$ cat src/rtl/mc_ctrl.sv
// Multi-cycle control FSM for the MIPS-subset CPU: sequences fetch, decode,
// execute, memory and writeback, drives datapath controls, counts retired instructions.
module mc_ctrl #(
    parameter int CNT_W = 32
) (
    input  logic             clk,
    input  logic             reset,
    input  logic [5:0]       opcode,
    input  logic [5:0]       funct,
    input  logic             zero,
    output logic             pc_we,
    output logic [1:0]       npc_sel,
    output logic             ir_we,
    output logic             rf_we,
    output logic [1:0]       reg_dst,
    output logic [1:0]       wd_sel,
    output logic             dm_we,
    output logic             alu_src_b,
    output logic [2:0]       alu_op,
    output logic [2:0]       ext_op,
    output logic             instr_done,
    output logic             illegal,
    output logic [CNT_W-1:0] retired
);

    typedef enum logic [3:0] {
        FETCH, DECODE, EXEC_R, EXEC_I, MEM_ADDR, MEM_RD,
        MEM_WR, WB_R, WB_I, WB_MEM, BRANCH, JUMP
    } state_t;

    typedef struct packed {
        logic       pc_we;
        logic [1:0] npc_sel;
        logic       ir_we;
        logic       rf_we;
        logic [1:0] reg_dst;
        logic [1:0] wd_sel;
        logic       dm_we;
        logic       alu_src_b;
        logic [2:0] alu_op;
        logic [2:0] ext_op;
        logic       instr_done;
        logic       illegal;
    } ctrl_t;

    localparam logic [5:0] OP_RTYPE = 6'b000000;
    localparam logic [5:0] OP_ORI   = 6'b001101;
    localparam logic [5:0] OP_LUI   = 6'b001111;
    localparam logic [5:0] OP_LW    = 6'b100011;
    localparam logic [5:0] OP_SW    = 6'b101011;
    localparam logic [5:0] OP_BEQ   = 6'b000100;
    localparam logic [5:0] OP_J     = 6'b000010;
    localparam logic [5:0] OP_JAL   = 6'b000011;

    localparam logic [2:0] ALU_ADD  = 3'd0;
    localparam logic [2:0] ALU_SUB  = 3'd1;
    localparam logic [2:0] ALU_OR   = 3'd2;
    localparam logic [2:0] ALU_PASS = 3'd3;

    state_t           state_q, state_d;
    logic [CNT_W-1:0] retired_q;
    ctrl_t            ctl, ctl_o;

    logic is_r, is_addu, is_subu, is_jr, is_nop;
    logic is_ori, is_lui, is_lw, is_sw, is_beq, is_j, is_jal;

    assign is_r    = (opcode == OP_RTYPE);
    assign is_addu = is_r && (funct == 6'b100001);
    assign is_subu = is_r && (funct == 6'b100011);
    assign is_jr   = is_r && (funct == 6'b001000);
    assign is_nop  = is_r && (funct == 6'b000000);
    assign is_ori  = (opcode == OP_ORI);
    assign is_lui  = (opcode == OP_LUI);
    assign is_lw   = (opcode == OP_LW);
    assign is_sw   = (opcode == OP_SW);
    assign is_beq  = (opcode == OP_BEQ);
    assign is_j    = (opcode == OP_J);
    assign is_jal  = (opcode == OP_JAL);

    // NOTE: sequential state uses non-blocking assignments so every register
    // samples pre-edge values regardless of process ordering.
    always_ff @(posedge clk or negedge reset) begin
        if (!reset) begin
            state_q   <= FETCH;
            retired_q <= '0;
        end else begin
            state_q <= state_d;
            if (ctl_o.instr_done)
                retired_q <= retired_q + CNT_W'(1);
        end
    end

    always_comb begin
        state_d = FETCH;
        case (state_q)
            FETCH:    state_d = DECODE;
            DECODE: begin
                if (is_addu || is_subu)              state_d = EXEC_R;
                else if (is_ori || is_lui)           state_d = EXEC_I;
                else if (is_lw || is_sw)             state_d = MEM_ADDR;
                else if (is_beq)                     state_d = BRANCH;
                else if (is_j || is_jal || is_jr)    state_d = JUMP;
                else                                 state_d = FETCH;
            end
            EXEC_R:   state_d = WB_R;
            EXEC_I:   state_d = WB_I;
            MEM_ADDR: state_d = is_lw ? MEM_RD : MEM_WR;
            MEM_RD:   state_d = WB_MEM;
            default:  state_d = FETCH;
        endcase
    end

    // NOTE: every field gets a default before the case so no output can
    // hold its value through an unlisted path and infer a latch.
    always_comb begin
        ctl = '0;
        if (state_q != FETCH) begin
            if (is_lw || is_sw || is_beq) ctl.ext_op = 3'd1;
            else if (is_lui)              ctl.ext_op = 3'd2;
        end
        case (state_q)
            FETCH: begin
                ctl.ir_we = 1'b1;
                ctl.pc_we = 1'b1;
            end
            DECODE: begin
                if (is_nop)
                    ctl.instr_done = 1'b1;
                else if (!(is_addu || is_subu || is_ori || is_lui || is_lw ||
                           is_sw || is_beq || is_j || is_jal || is_jr))
                    ctl.illegal = 1'b1;
            end
            EXEC_R, WB_R: begin
                ctl.alu_op = is_subu ? ALU_SUB : ALU_ADD;
                if (state_q == WB_R) begin
                    ctl.rf_we      = 1'b1;
                    ctl.reg_dst    = 2'd1;
                    ctl.instr_done = 1'b1;
                end
            end
            EXEC_I, WB_I: begin
                ctl.alu_src_b = 1'b1;
                ctl.alu_op    = is_lui ? ALU_PASS : ALU_OR;
                if (state_q == WB_I) begin
                    ctl.rf_we      = 1'b1;
                    ctl.instr_done = 1'b1;
                end
            end
            MEM_ADDR, MEM_RD, MEM_WR: begin
                ctl.alu_src_b = 1'b1;
                ctl.alu_op    = ALU_ADD;
                if (state_q == MEM_WR) begin
                    ctl.dm_we      = 1'b1;
                    ctl.instr_done = 1'b1;
                end
            end
            WB_MEM: begin
                ctl.rf_we      = 1'b1;
                ctl.wd_sel     = 2'd1;
                ctl.instr_done = 1'b1;
            end
            BRANCH: begin
                ctl.alu_op     = ALU_SUB;
                ctl.pc_we      = zero;
                ctl.npc_sel    = 2'd1;
                ctl.instr_done = 1'b1;
            end
            JUMP: begin
                ctl.pc_we      = 1'b1;
                ctl.instr_done = 1'b1;
                ctl.npc_sel    = is_jr ? 2'd3 : 2'd2;
                if (is_jal) begin
                    ctl.rf_we   = 1'b1;
                    ctl.reg_dst = 2'd2;
                    ctl.wd_sel  = 2'd2;
                end
            end
            default: ctl = '0;
        endcase
    end

    // While reset is held the state reads FETCH; mask it so no write fires.
    assign ctl_o = reset ? ctl : '0;

    assign pc_we      = ctl_o.pc_we;
    assign npc_sel    = ctl_o.npc_sel;
    assign ir_we      = ctl_o.ir_we;
    assign rf_we      = ctl_o.rf_we;
    assign reg_dst    = ctl_o.reg_dst;
    assign wd_sel     = ctl_o.wd_sel;
    assign dm_we      = ctl_o.dm_we;
    assign alu_src_b  = ctl_o.alu_src_b;
    assign alu_op     = ctl_o.alu_op;
    assign ext_op     = ctl_o.ext_op;
    assign instr_done = ctl_o.instr_done;
    assign illegal    = ctl_o.illegal;
    assign retired    = retired_q;

endmodule

$ cat config.mk
export PLATFORM = ihp-sg13g2
export DESIGN_NAME = mc_ctrl
export DESIGN_NICKNAME = d
export VERILOG_FILES = /design/src/rtl/mc_ctrl.sv
export SDC_FILE = /design/constraint.sdc
export NUM_CORES = 1
export LEC_CHECK = 0
export ABC_AREA = 1
export BUFFER_PORTS_ARGS = -buffer_cell sg13g2_buf_2
export CELL_PAD_IN_SITES_DETAIL_PLACEMENT = 1
export CELL_PAD_IN_SITES_GLOBAL_PLACEMENT = 1
export CORE_MARGIN = 22
export CORE_UTILIZATION = 40
export CTS_CLUSTER_DIAMETER = 50
export DETAILED_ROUTE_END_ITERATION = 8
export PLACE_DENSITY_LB_ADDON = 0.1
export RECOVER_POWER = 50
export SYNTH_ARGS = -nofsm -noshare
export SYNTH_HDL_FRONTEND = slang
export SYNTH_SLANG_ARGS = --single-unit
$ cat constraint.sdc
create_clock -name clk -period 2.45 [get_ports clk]
set_clock_uncertainty 0.05 [all_clocks]
set_input_delay 0.49 -clock clk [delete_from_list [all_inputs] [get_ports clk]]
set_output_delay 0.49 -clock clk [all_outputs]
set_load 0.02 [all_outputs]
# Yosys cells after proc, flatten, opt, wreduce, memory -nomap -nowiden
# Index checks and enable logic that the tools add are counted.
[totals] input_bits=15 ff_bits=36 output_inout_bits=51
[op_classes] n_eq_ne=21 muxes=34 n_addsub=1 n_reduce_logical=29
[ops] op="32-bit by 1-bit adder with 32-bit output (second input constant)" count=1
[ops] op="6-bit == test (second input constant)" count=4
[ops] op="4-bit one-hot mux with 6 select lines" count=1
[ops] op="4-bit 2-to-1 mux" count=5
[ops] op="19-bit 2-to-1 mux" count=1
[ops] op="6-bit by 4-bit == test with 1-bit output (second input constant)" count=3
[ops] op="4-bit by 3-bit == test with 1-bit output (second input constant)" count=4
[ops] op="4-bit == test (second input constant)" count=4
[ops] op="1-bit logical OR" count=14
[ops] op="1-bit 2-to-1 mux" count=13
[ops] op="6-bit by 2-bit == test with 1-bit output (second input constant)" count=2
[ops] op="6-bit logical NOT" count=2
[ops] op="2-bit one-hot mux with 2 select lines" count=3
[ops] op="12-bit OR reduction" count=1
[ops] op="4-bit by 2-bit == test with 1-bit output (second input constant)" count=2
[ops] op="2-bit 2-to-1 mux" count=4
[ops] op="6-bit by 3-bit == test with 1-bit output (second input constant)" count=1
[ops] op="3-bit 2-to-1 mux" count=2
[ops] op="2-bit one-hot mux with 3 select lines" count=1
[ops] op="2-bit OR reduction" count=3
[ops] op="3-bit OR reduction" count=2
[ops] op="5-bit 2-to-1 mux" count=1
[ops] op="1-bit one-hot mux with 5 select lines" count=1
[ops] op="5-bit OR reduction" count=1
[ops] op="other kinds (6)" count=9

# Depth between registers and ports, before layout
# Gate-level depths: netlist of run 1.
[logic_depth] ltp_word=15 depth_mapped=14 mapped_depth_nobuf=14

# Worst setup path before layout of run 1
# No wires, ideal clock.
[synth_path] path_type="input to register" from="in opcode[5]" to="reg retired_q[25] (netlist: retired[25])" path_stages=12 arrival_ns=1.827 slack_ns=0.454 cell_sequence="nor2_2 nand2_1 nor3_2 nand3_1 nand2_2 nand4_1 nor3_2 nand3_1 nor2_1 nand3_1 nand2_1 nand2_1"
[synth_between] elab_chain_cells=5
[synth_rtl] item="start, declared" line="8" text="input logic [5:0] opcode,"
[synth_rtl] item="6-bit logical NOT" line="67" text="assign is_r = (opcode == OP_RTYPE);"
[synth_rtl] item="1-bit logical AND" line="71" text="assign is_nop = is_r && (funct == 6'b000000);"
[synth_rtl] item="1-bit 2-to-1 mux" line="127" text="if (is_nop)"
[synth_rtl] item="1-bit one-hot mux with 5 select lines" line="121" text="case (state_q)"
[synth_rtl] item="19-bit 2-to-1 mux" line="183" text="assign ctl_o = reset ? ctl : '0;"
[synth_rtl] item="via instr_done" line="21" text="output logic instr_done,"
[synth_rtl] item="end signal, assigned" line="89" text="retired_q <= retired_q + CNT_W'(1);"
[synth_rtl] item="end, declared" line="61" text="logic [CNT_W-1:0] retired_q;"
# The timed path passes the listed nets, and every way through them passes these cells.
# A chain may end at the register's enable or synchronous reset.

# Worst setup path after layout of run 1
[layout_path] from="in opcode[5]" to="reg retired_q[25] (netlist: retired[25])"
[layout_between] elab_chain_cells=5
[layout_rtl] item="6-bit logical NOT" line="67"
[layout_rtl] item="1-bit logical AND" line="71"
[layout_rtl] item="1-bit 2-to-1 mux" line="127"
[layout_rtl] item="1-bit one-hot mux with 5 select lines" line="121"
[layout_rtl] item="19-bit 2-to-1 mux" line="183"
# Every way passes these cells.

==> results of run 1 <==
==> registers in the layout, indices dropped and copies added (netlist names) <==
signal   count
retired     32
state_q      4
==> cells in the final DEF (no fill, tap or decap) <==
cell type  synthesis  layout
xnor2_1           13      13
tielo              1       2
nand2_2            2       2
dfrbpq_1          36      36
a221oi_1           2       2
nor4_1             4       4
nor2_2             3       3
o21ai_1            9       9
and2_1             5       5
buf_4              0       9
xor2_1             7       7
nand4_1            5       5
a22oi_1            1       1
nor3_1             7       7
a21oi_2            1       1
inv_1             44      48
a21oi_1           12      12
nor2b_1            6       6
nor2_1            34      34
buf_2              0      30
nand3b_1           2       2
nand2_1           29      29
buf_1              3      39
nor3_2             3       3
nand3_1            9       9
nand2b_1           3       3
==> power by group through the flow <==
stage          combinational (mW)  sequential (mW)  clock, mW
2_1_floorplan               0.194            0.924          0
3_3_place_gp                0.332            0.915          0
3_5_place_dp                0.335            0.916          0
4_1_cts                     0.336            0.907      0.282
5_1_grt                     0.365            0.912      0.304
6_report                    0.321            0.905      0.275
==> area by class of cell <==
type / count / area (um2)
Multi-Input combinational cell: 157 / 1490
Clock inverter: 4 / 21.8
Tie cell: 2 / 14.5
Clock buffer: 9 / 131
Fill cell: 649 / 4270
Sequential cell: 36 / 1760
Inverter: 44 / 240
Timing Repair Buffer: 69 / 555
==> cells by family after synthesis <==
kind of cell	share of synthesized area, %
DFF	50.1
other	0.206
AOI/OAI and AO/OA	6.95
and+or+nand+nor	27.1
buffers and inverters	7.42
xor gates and xnor gates	8.24
==> through the flow <==
step	hold slack, ps	cell area, um2	setup WS [ps]	std cells	utilization [%]
floorplan	270	3530	454	242	-
global placement	222	4120	357	308	48.6
detailed placement	229	4120	239	308	48.6
CTS	240	4280	480	321	50.4
global route	256	4220	296	321	49.7
finish	232	4220	460	321	49.7
==> routing by layer <==
layer | global-route usage (%) | share of wire, % | vias to the layer above | wire length [um]
Metal4 | 0 | 0.42 | 0 | 32
Metal3 | 8.60 | 44 | 6 | 3310
Metal2 | 14.5 | 56 | 751 | 4240
Metal5 | 0 | 0 | - | 0
Metal1 | - | - | 942 | -
==> worst max path at each step <==
stage / start / endpoint / cells after the start
4_1_cts: opcode[5] / retired[25]$_DFFE_PN0P_ / 12
3_3_place_gp: opcode[5] / retired[25]$_DFFE_PN0P_ / 12
6_report: opcode[5] / retired[25]$_DFFE_PN0P_ / 12
3_5_place_dp: opcode[5] / retired[25]$_DFFE_PN0P_ / 13
2_1_floorplan: opcode[5] / retired[25]$_DFFE_PN0P_ / 12
5_1_grt: state_q[1]$_DFF_PN0_ / retired[25]$_DFFE_PN0P_ / 11
==> critical path, delay by kind of cell <==
kind                   cells  cell delay, ps
buffers and inverters      1              70
and+or+nand+nor           11            1480
==> out/results.ini, run 1 <==
[status]
status=finished clean

[synthesis]
yosysWarnings=1
yosys-top-cells-count=inv_1, dfrbpq_1, nor2_1
syn_inst=241
syn_avg_cell_area_um2=14.6
yosysTopAreaCellShare_pct=50.1
yosysMostFrequentCell=inv_1
ys_seq_elements=36
synthFlopType=dfrbpq_1
yosysTopAreaCell=dfrbpq_1
synth_cell_type_count=24
ys_seq_area_share_pct=50.1
synthTopCellsByArea=dfrbpq_1, nor2_1, inv_1, nand2_1, xnor2_1
synth_area_mm2=0.00352

[critical_path]
crit_arrival_ps=2040
path_cells=buf_2 > nor2_2 > nand2_1 > nor3_2 > nand3_1 > nand2_2 > nand4_1 > nor3_2 > nand3_1 > nor3_2 > nand3_1 > nand2_1
reg2reg_setup_slack_ps=530
cp.required_ps=2500
worstPathMaxFanout=8
timing.rr.end=retired[25]$_DFFE_PN0P_
crit_path_max_incr_delay_ps=260
start_kind=input pin
r2r_cells=11
crit_type=in -> reg
end_kind=flip-flop
cpMaxStageDelayCell=nand3_1
r2r-start=state_q[1]$_DFF_PN0_

[layout]
syn_to_final_growth_pct=19.7
nets=334
num_antenna_cells=0
drive_gt1_share_pct=15.0

[die]
die_w_um=138
start_util_pct=41.5
die_height_um=138
row_count=24
ios=66
dieArea_mm2=0.0190
fp.coreArea_mm2=0.00849
n_tap_cell=0

[clock_tree]
cts_resized=0
postCtsSetupBuffers=0
cts_root_buf=buf_4
cts-hold-fix-buffers=0
h-tree-depth=3
cts.clk_slew.worst_paths_ps=40
cts_buffers=9
cts_sinks=36
clock_latency_ps=210
clock_path_buffers=2
cts_tree=built

[hold_path]
whs_path_depth=1
hp-class=reg -> reg
min_to=retired[31]$_DFFE_PN0P_
hold_start=retired[31]$_DFFE_PN0P_

[sta]
fin_crit_sh_pct=81.2
slew_viol_final=0
finalHoldViolCount=0
timing.slew.headroom_pct=89.0
rsz0062_at_grt=false
worst_slew_pin_slew_ps=275
drv_fanout=0
finalSetupViolations=0
finalCriticalPeriod_ps=1990
setup_tns_ps=0
max_freq_ghz=0.503

[power_and_ir_drop]
clock_power_share_pct=18.3
p_total_mw=1.50
power.leakage_nw=247
switching_share_pct=25.9
comb_power_share_pct=21.4
power_frac_seq_pct=60.3
vdd_drop_max_mv=5.32
p_switching_mw=0.389
p_per_area_mw_per_mm2=356
p_int_mw=1.11

[drt]
wire_per_inst_um=23.6
vias_per_cell=5.29
drc=0
drtPass1Iterations=4
routed_wl_um=7580
initialDrtViolationCount=97
ant_nets=0
vias=1699

[global_routing]
track_usage_pct=5.59
grt_pass1_vias=1855
grt_max_degree=9
grt-ovfl-total=0
grt_antenna_before_repair=0
grt_pass1_wl_um=11800

[placed_design]
place_congestion=0.519
dp_hpwl_um=6420
port_buffers=63

[run]
cap_viol_max_count=0

(Power assumes the default switching activity.)
==> inputs of run 2 (changes only) <==
Clock period 2.45 ns to 1.9 ns, I/O delays scaled along.
==> run 2 against run 1 <==
  * Via count stayed put
  * Total power is 30% higher
  * Sequential share of layout area is 0.78 points lower
  * Final cell count is 2.5% higher
  * Setup slack worse by 360 ps
  * Worst hold slack better by 6.7 ps
  * Clock power is 31% higher
  * Global-route usage is 0.16 points higher
  * Combinational power is 33% higher
  * Critical path depth is 2 lower
  * Routed wire length is 2.7% higher
  * Die area stayed put
  * Largest power group unchanged
==> out/results.ini, run 2 (synthesis results as in run 1) <==
[layout]
drive_gt1_share_pct=16.1
num_antenna_cells=0
syn_to_final_growth_pct=21.9
fin_area_mm2=0.00430
nets=342
largest_reg_flops=32
layout_common_cells=inv_1, buf_1, dfrbpq_1, nor2_1, buf_2
final_common_cell=inv_1

[sta]
fin_ws_ps=97.9
drv_fanout=0
finalSetupViolations=0
finalCriticalPeriod_ps=1800
worst_slew_pin_slew_ps=329
max_freq_ghz=0.555
fin_crit_sh_pct=94.8
slew_viol_final=0
finalHoldViolCount=0
setup_tns_ps=0
rsz0062_at_grt=false
timing.slew.headroom_pct=86.9

[clock_tree]
cts_sinks=36
clock_latency_ps=230
cts_tree=built
cts-hold-fix-buffers=0
clock_path_buffers=2
cts_buffers=9
cts.clk_slew.worst_paths_ps=40
h-tree-depth=3
cts_root_buf=buf_4

[drt]
drc=0
initialDrtViolationCount=92
vias=1699
drtPass1Iterations=4
wl_metal2_um=4460
routed_wl_um=7790
wl_metal4_um=0
wire_per_inst_um=23.7
ant_nets=0
dr_wl_metal3_um=3330
vias_per_cell=5.16

[power_and_ir_drop]
comb_power_share_pct=21.9
p_per_area_mw_per_mm2=454
power.leakage_nw=243
switching_share_pct=26.3
vdd_drop_max_mv=3.87
p_switching_mw=0.513
clock_power_share_pct=18.4
power_frac_seq_pct=59.7
p_int_mw=1.44

[die]
dieArea_mm2=0.0190
die_w_um=138
die_height_um=138
fp.coreArea_mm2=0.00849
row_count=24
n_tap_cell=0
start_util_pct=41.5
ios=66

[global_routing]
grt_pass1_wl_um=12100
grt_antenna_before_repair=0
grt-ovfl-total=0
grt_pass1_vias=1885
track_usage_pct=5.75
grt_max_degree=9

[placed_design]
place_ws_ps=-27.4
dp_hpwl_um=6560
port_buffers=63
place_congestion=0.528
dpl_cell_area_mm2=0.00417

[critical_path]
cp.required_ps=1470
critPathLaunch=opcode[5]
end_kind=output port
r2r-start=retired[0]$_DFFE_PN0P_
crit_type=in -> out
worstPathMaxFanout=3
start_kind=input pin
crit_arrival_ps=1370

[run]
cap_viol_max_count=0

[status]
status=finished clean

[hold_path]
hold_start=retired[10]$_DFFE_PN0P_
hp-class=reg -> reg

[run 2: what timing repair did]
action,4_1_cts,5_1_grt
setup buffers,0,2
resized for setup,0,4
setup endpoints to repair,0,8
[run 2: layout make-up]
cell class              count  area, um2
repair buffers             77        621
clock inverters             4       21.8
flip-flops and latches     36       1760
tie cells                   2       14.5
fillers                   646       4190
clock buffers               9        131
inverters                  44        240
multi-input cells         157       1510
[run 2: power by group through the flow]
stage                     clock (mW)  combinational [mW]  sequential [mW]
final                          0.359               0.428             1.16
after global routing           0.398               0.480             1.17
after CTS                      0.367               0.442             1.17
after detailed placement           0               0.440             1.18
after global placement             0               0.439             1.18
after floorplan                    0               0.250             1.19
[run 2: routing by layer]
metal   vias up  GRT usage [%]  share of wire [%]
Metal5        -              0                  0
Metal4        0              0                  0
Metal3        0           9.11                 43
Metal2      739           14.6                 57
Metal1      960              -                  -
[run 2: through the flow]
step	std cells	total power [mW]	hold slack (ps)	utilization, %
after floorplan	242	1.44	270	-
after global placement	314	1.62	225	49.1
after detailed placement	314	1.62	232	49.1
after CTS	327	1.97	244	50.9
after global routing	329	2.05	257	50.6
final	329	1.95	239	50.6
[run 2: final timing paths]
kind / endpoint / slack [ps] / cells past startpoint
max: alu_op[0] / 100 / 10
min in group asynchronous: retired[24]$_DFFE_PN0P_ / 570 / 2
min: retired[10]$_DFFE_PN0P_ / 240 / 1
max in group asynchronous: retired[12]$_DFFE_PN0P_ / 700 / 4
min reg2reg: retired[10]$_DFFE_PN0P_ / 240 / 1
max reg2reg: retired[31]$_DFFE_PN0P_ / 170 / 13
[run 2: worst max-delay path, stage by stage]
cell and delay, ps:
buf_2 70, nor2_2 60, nand2_1 90, buf_1 100, nor2_1 80, nand4_1 170
nor3_1 140, a221oi_1 70, nor2_1 100, buf_2 120
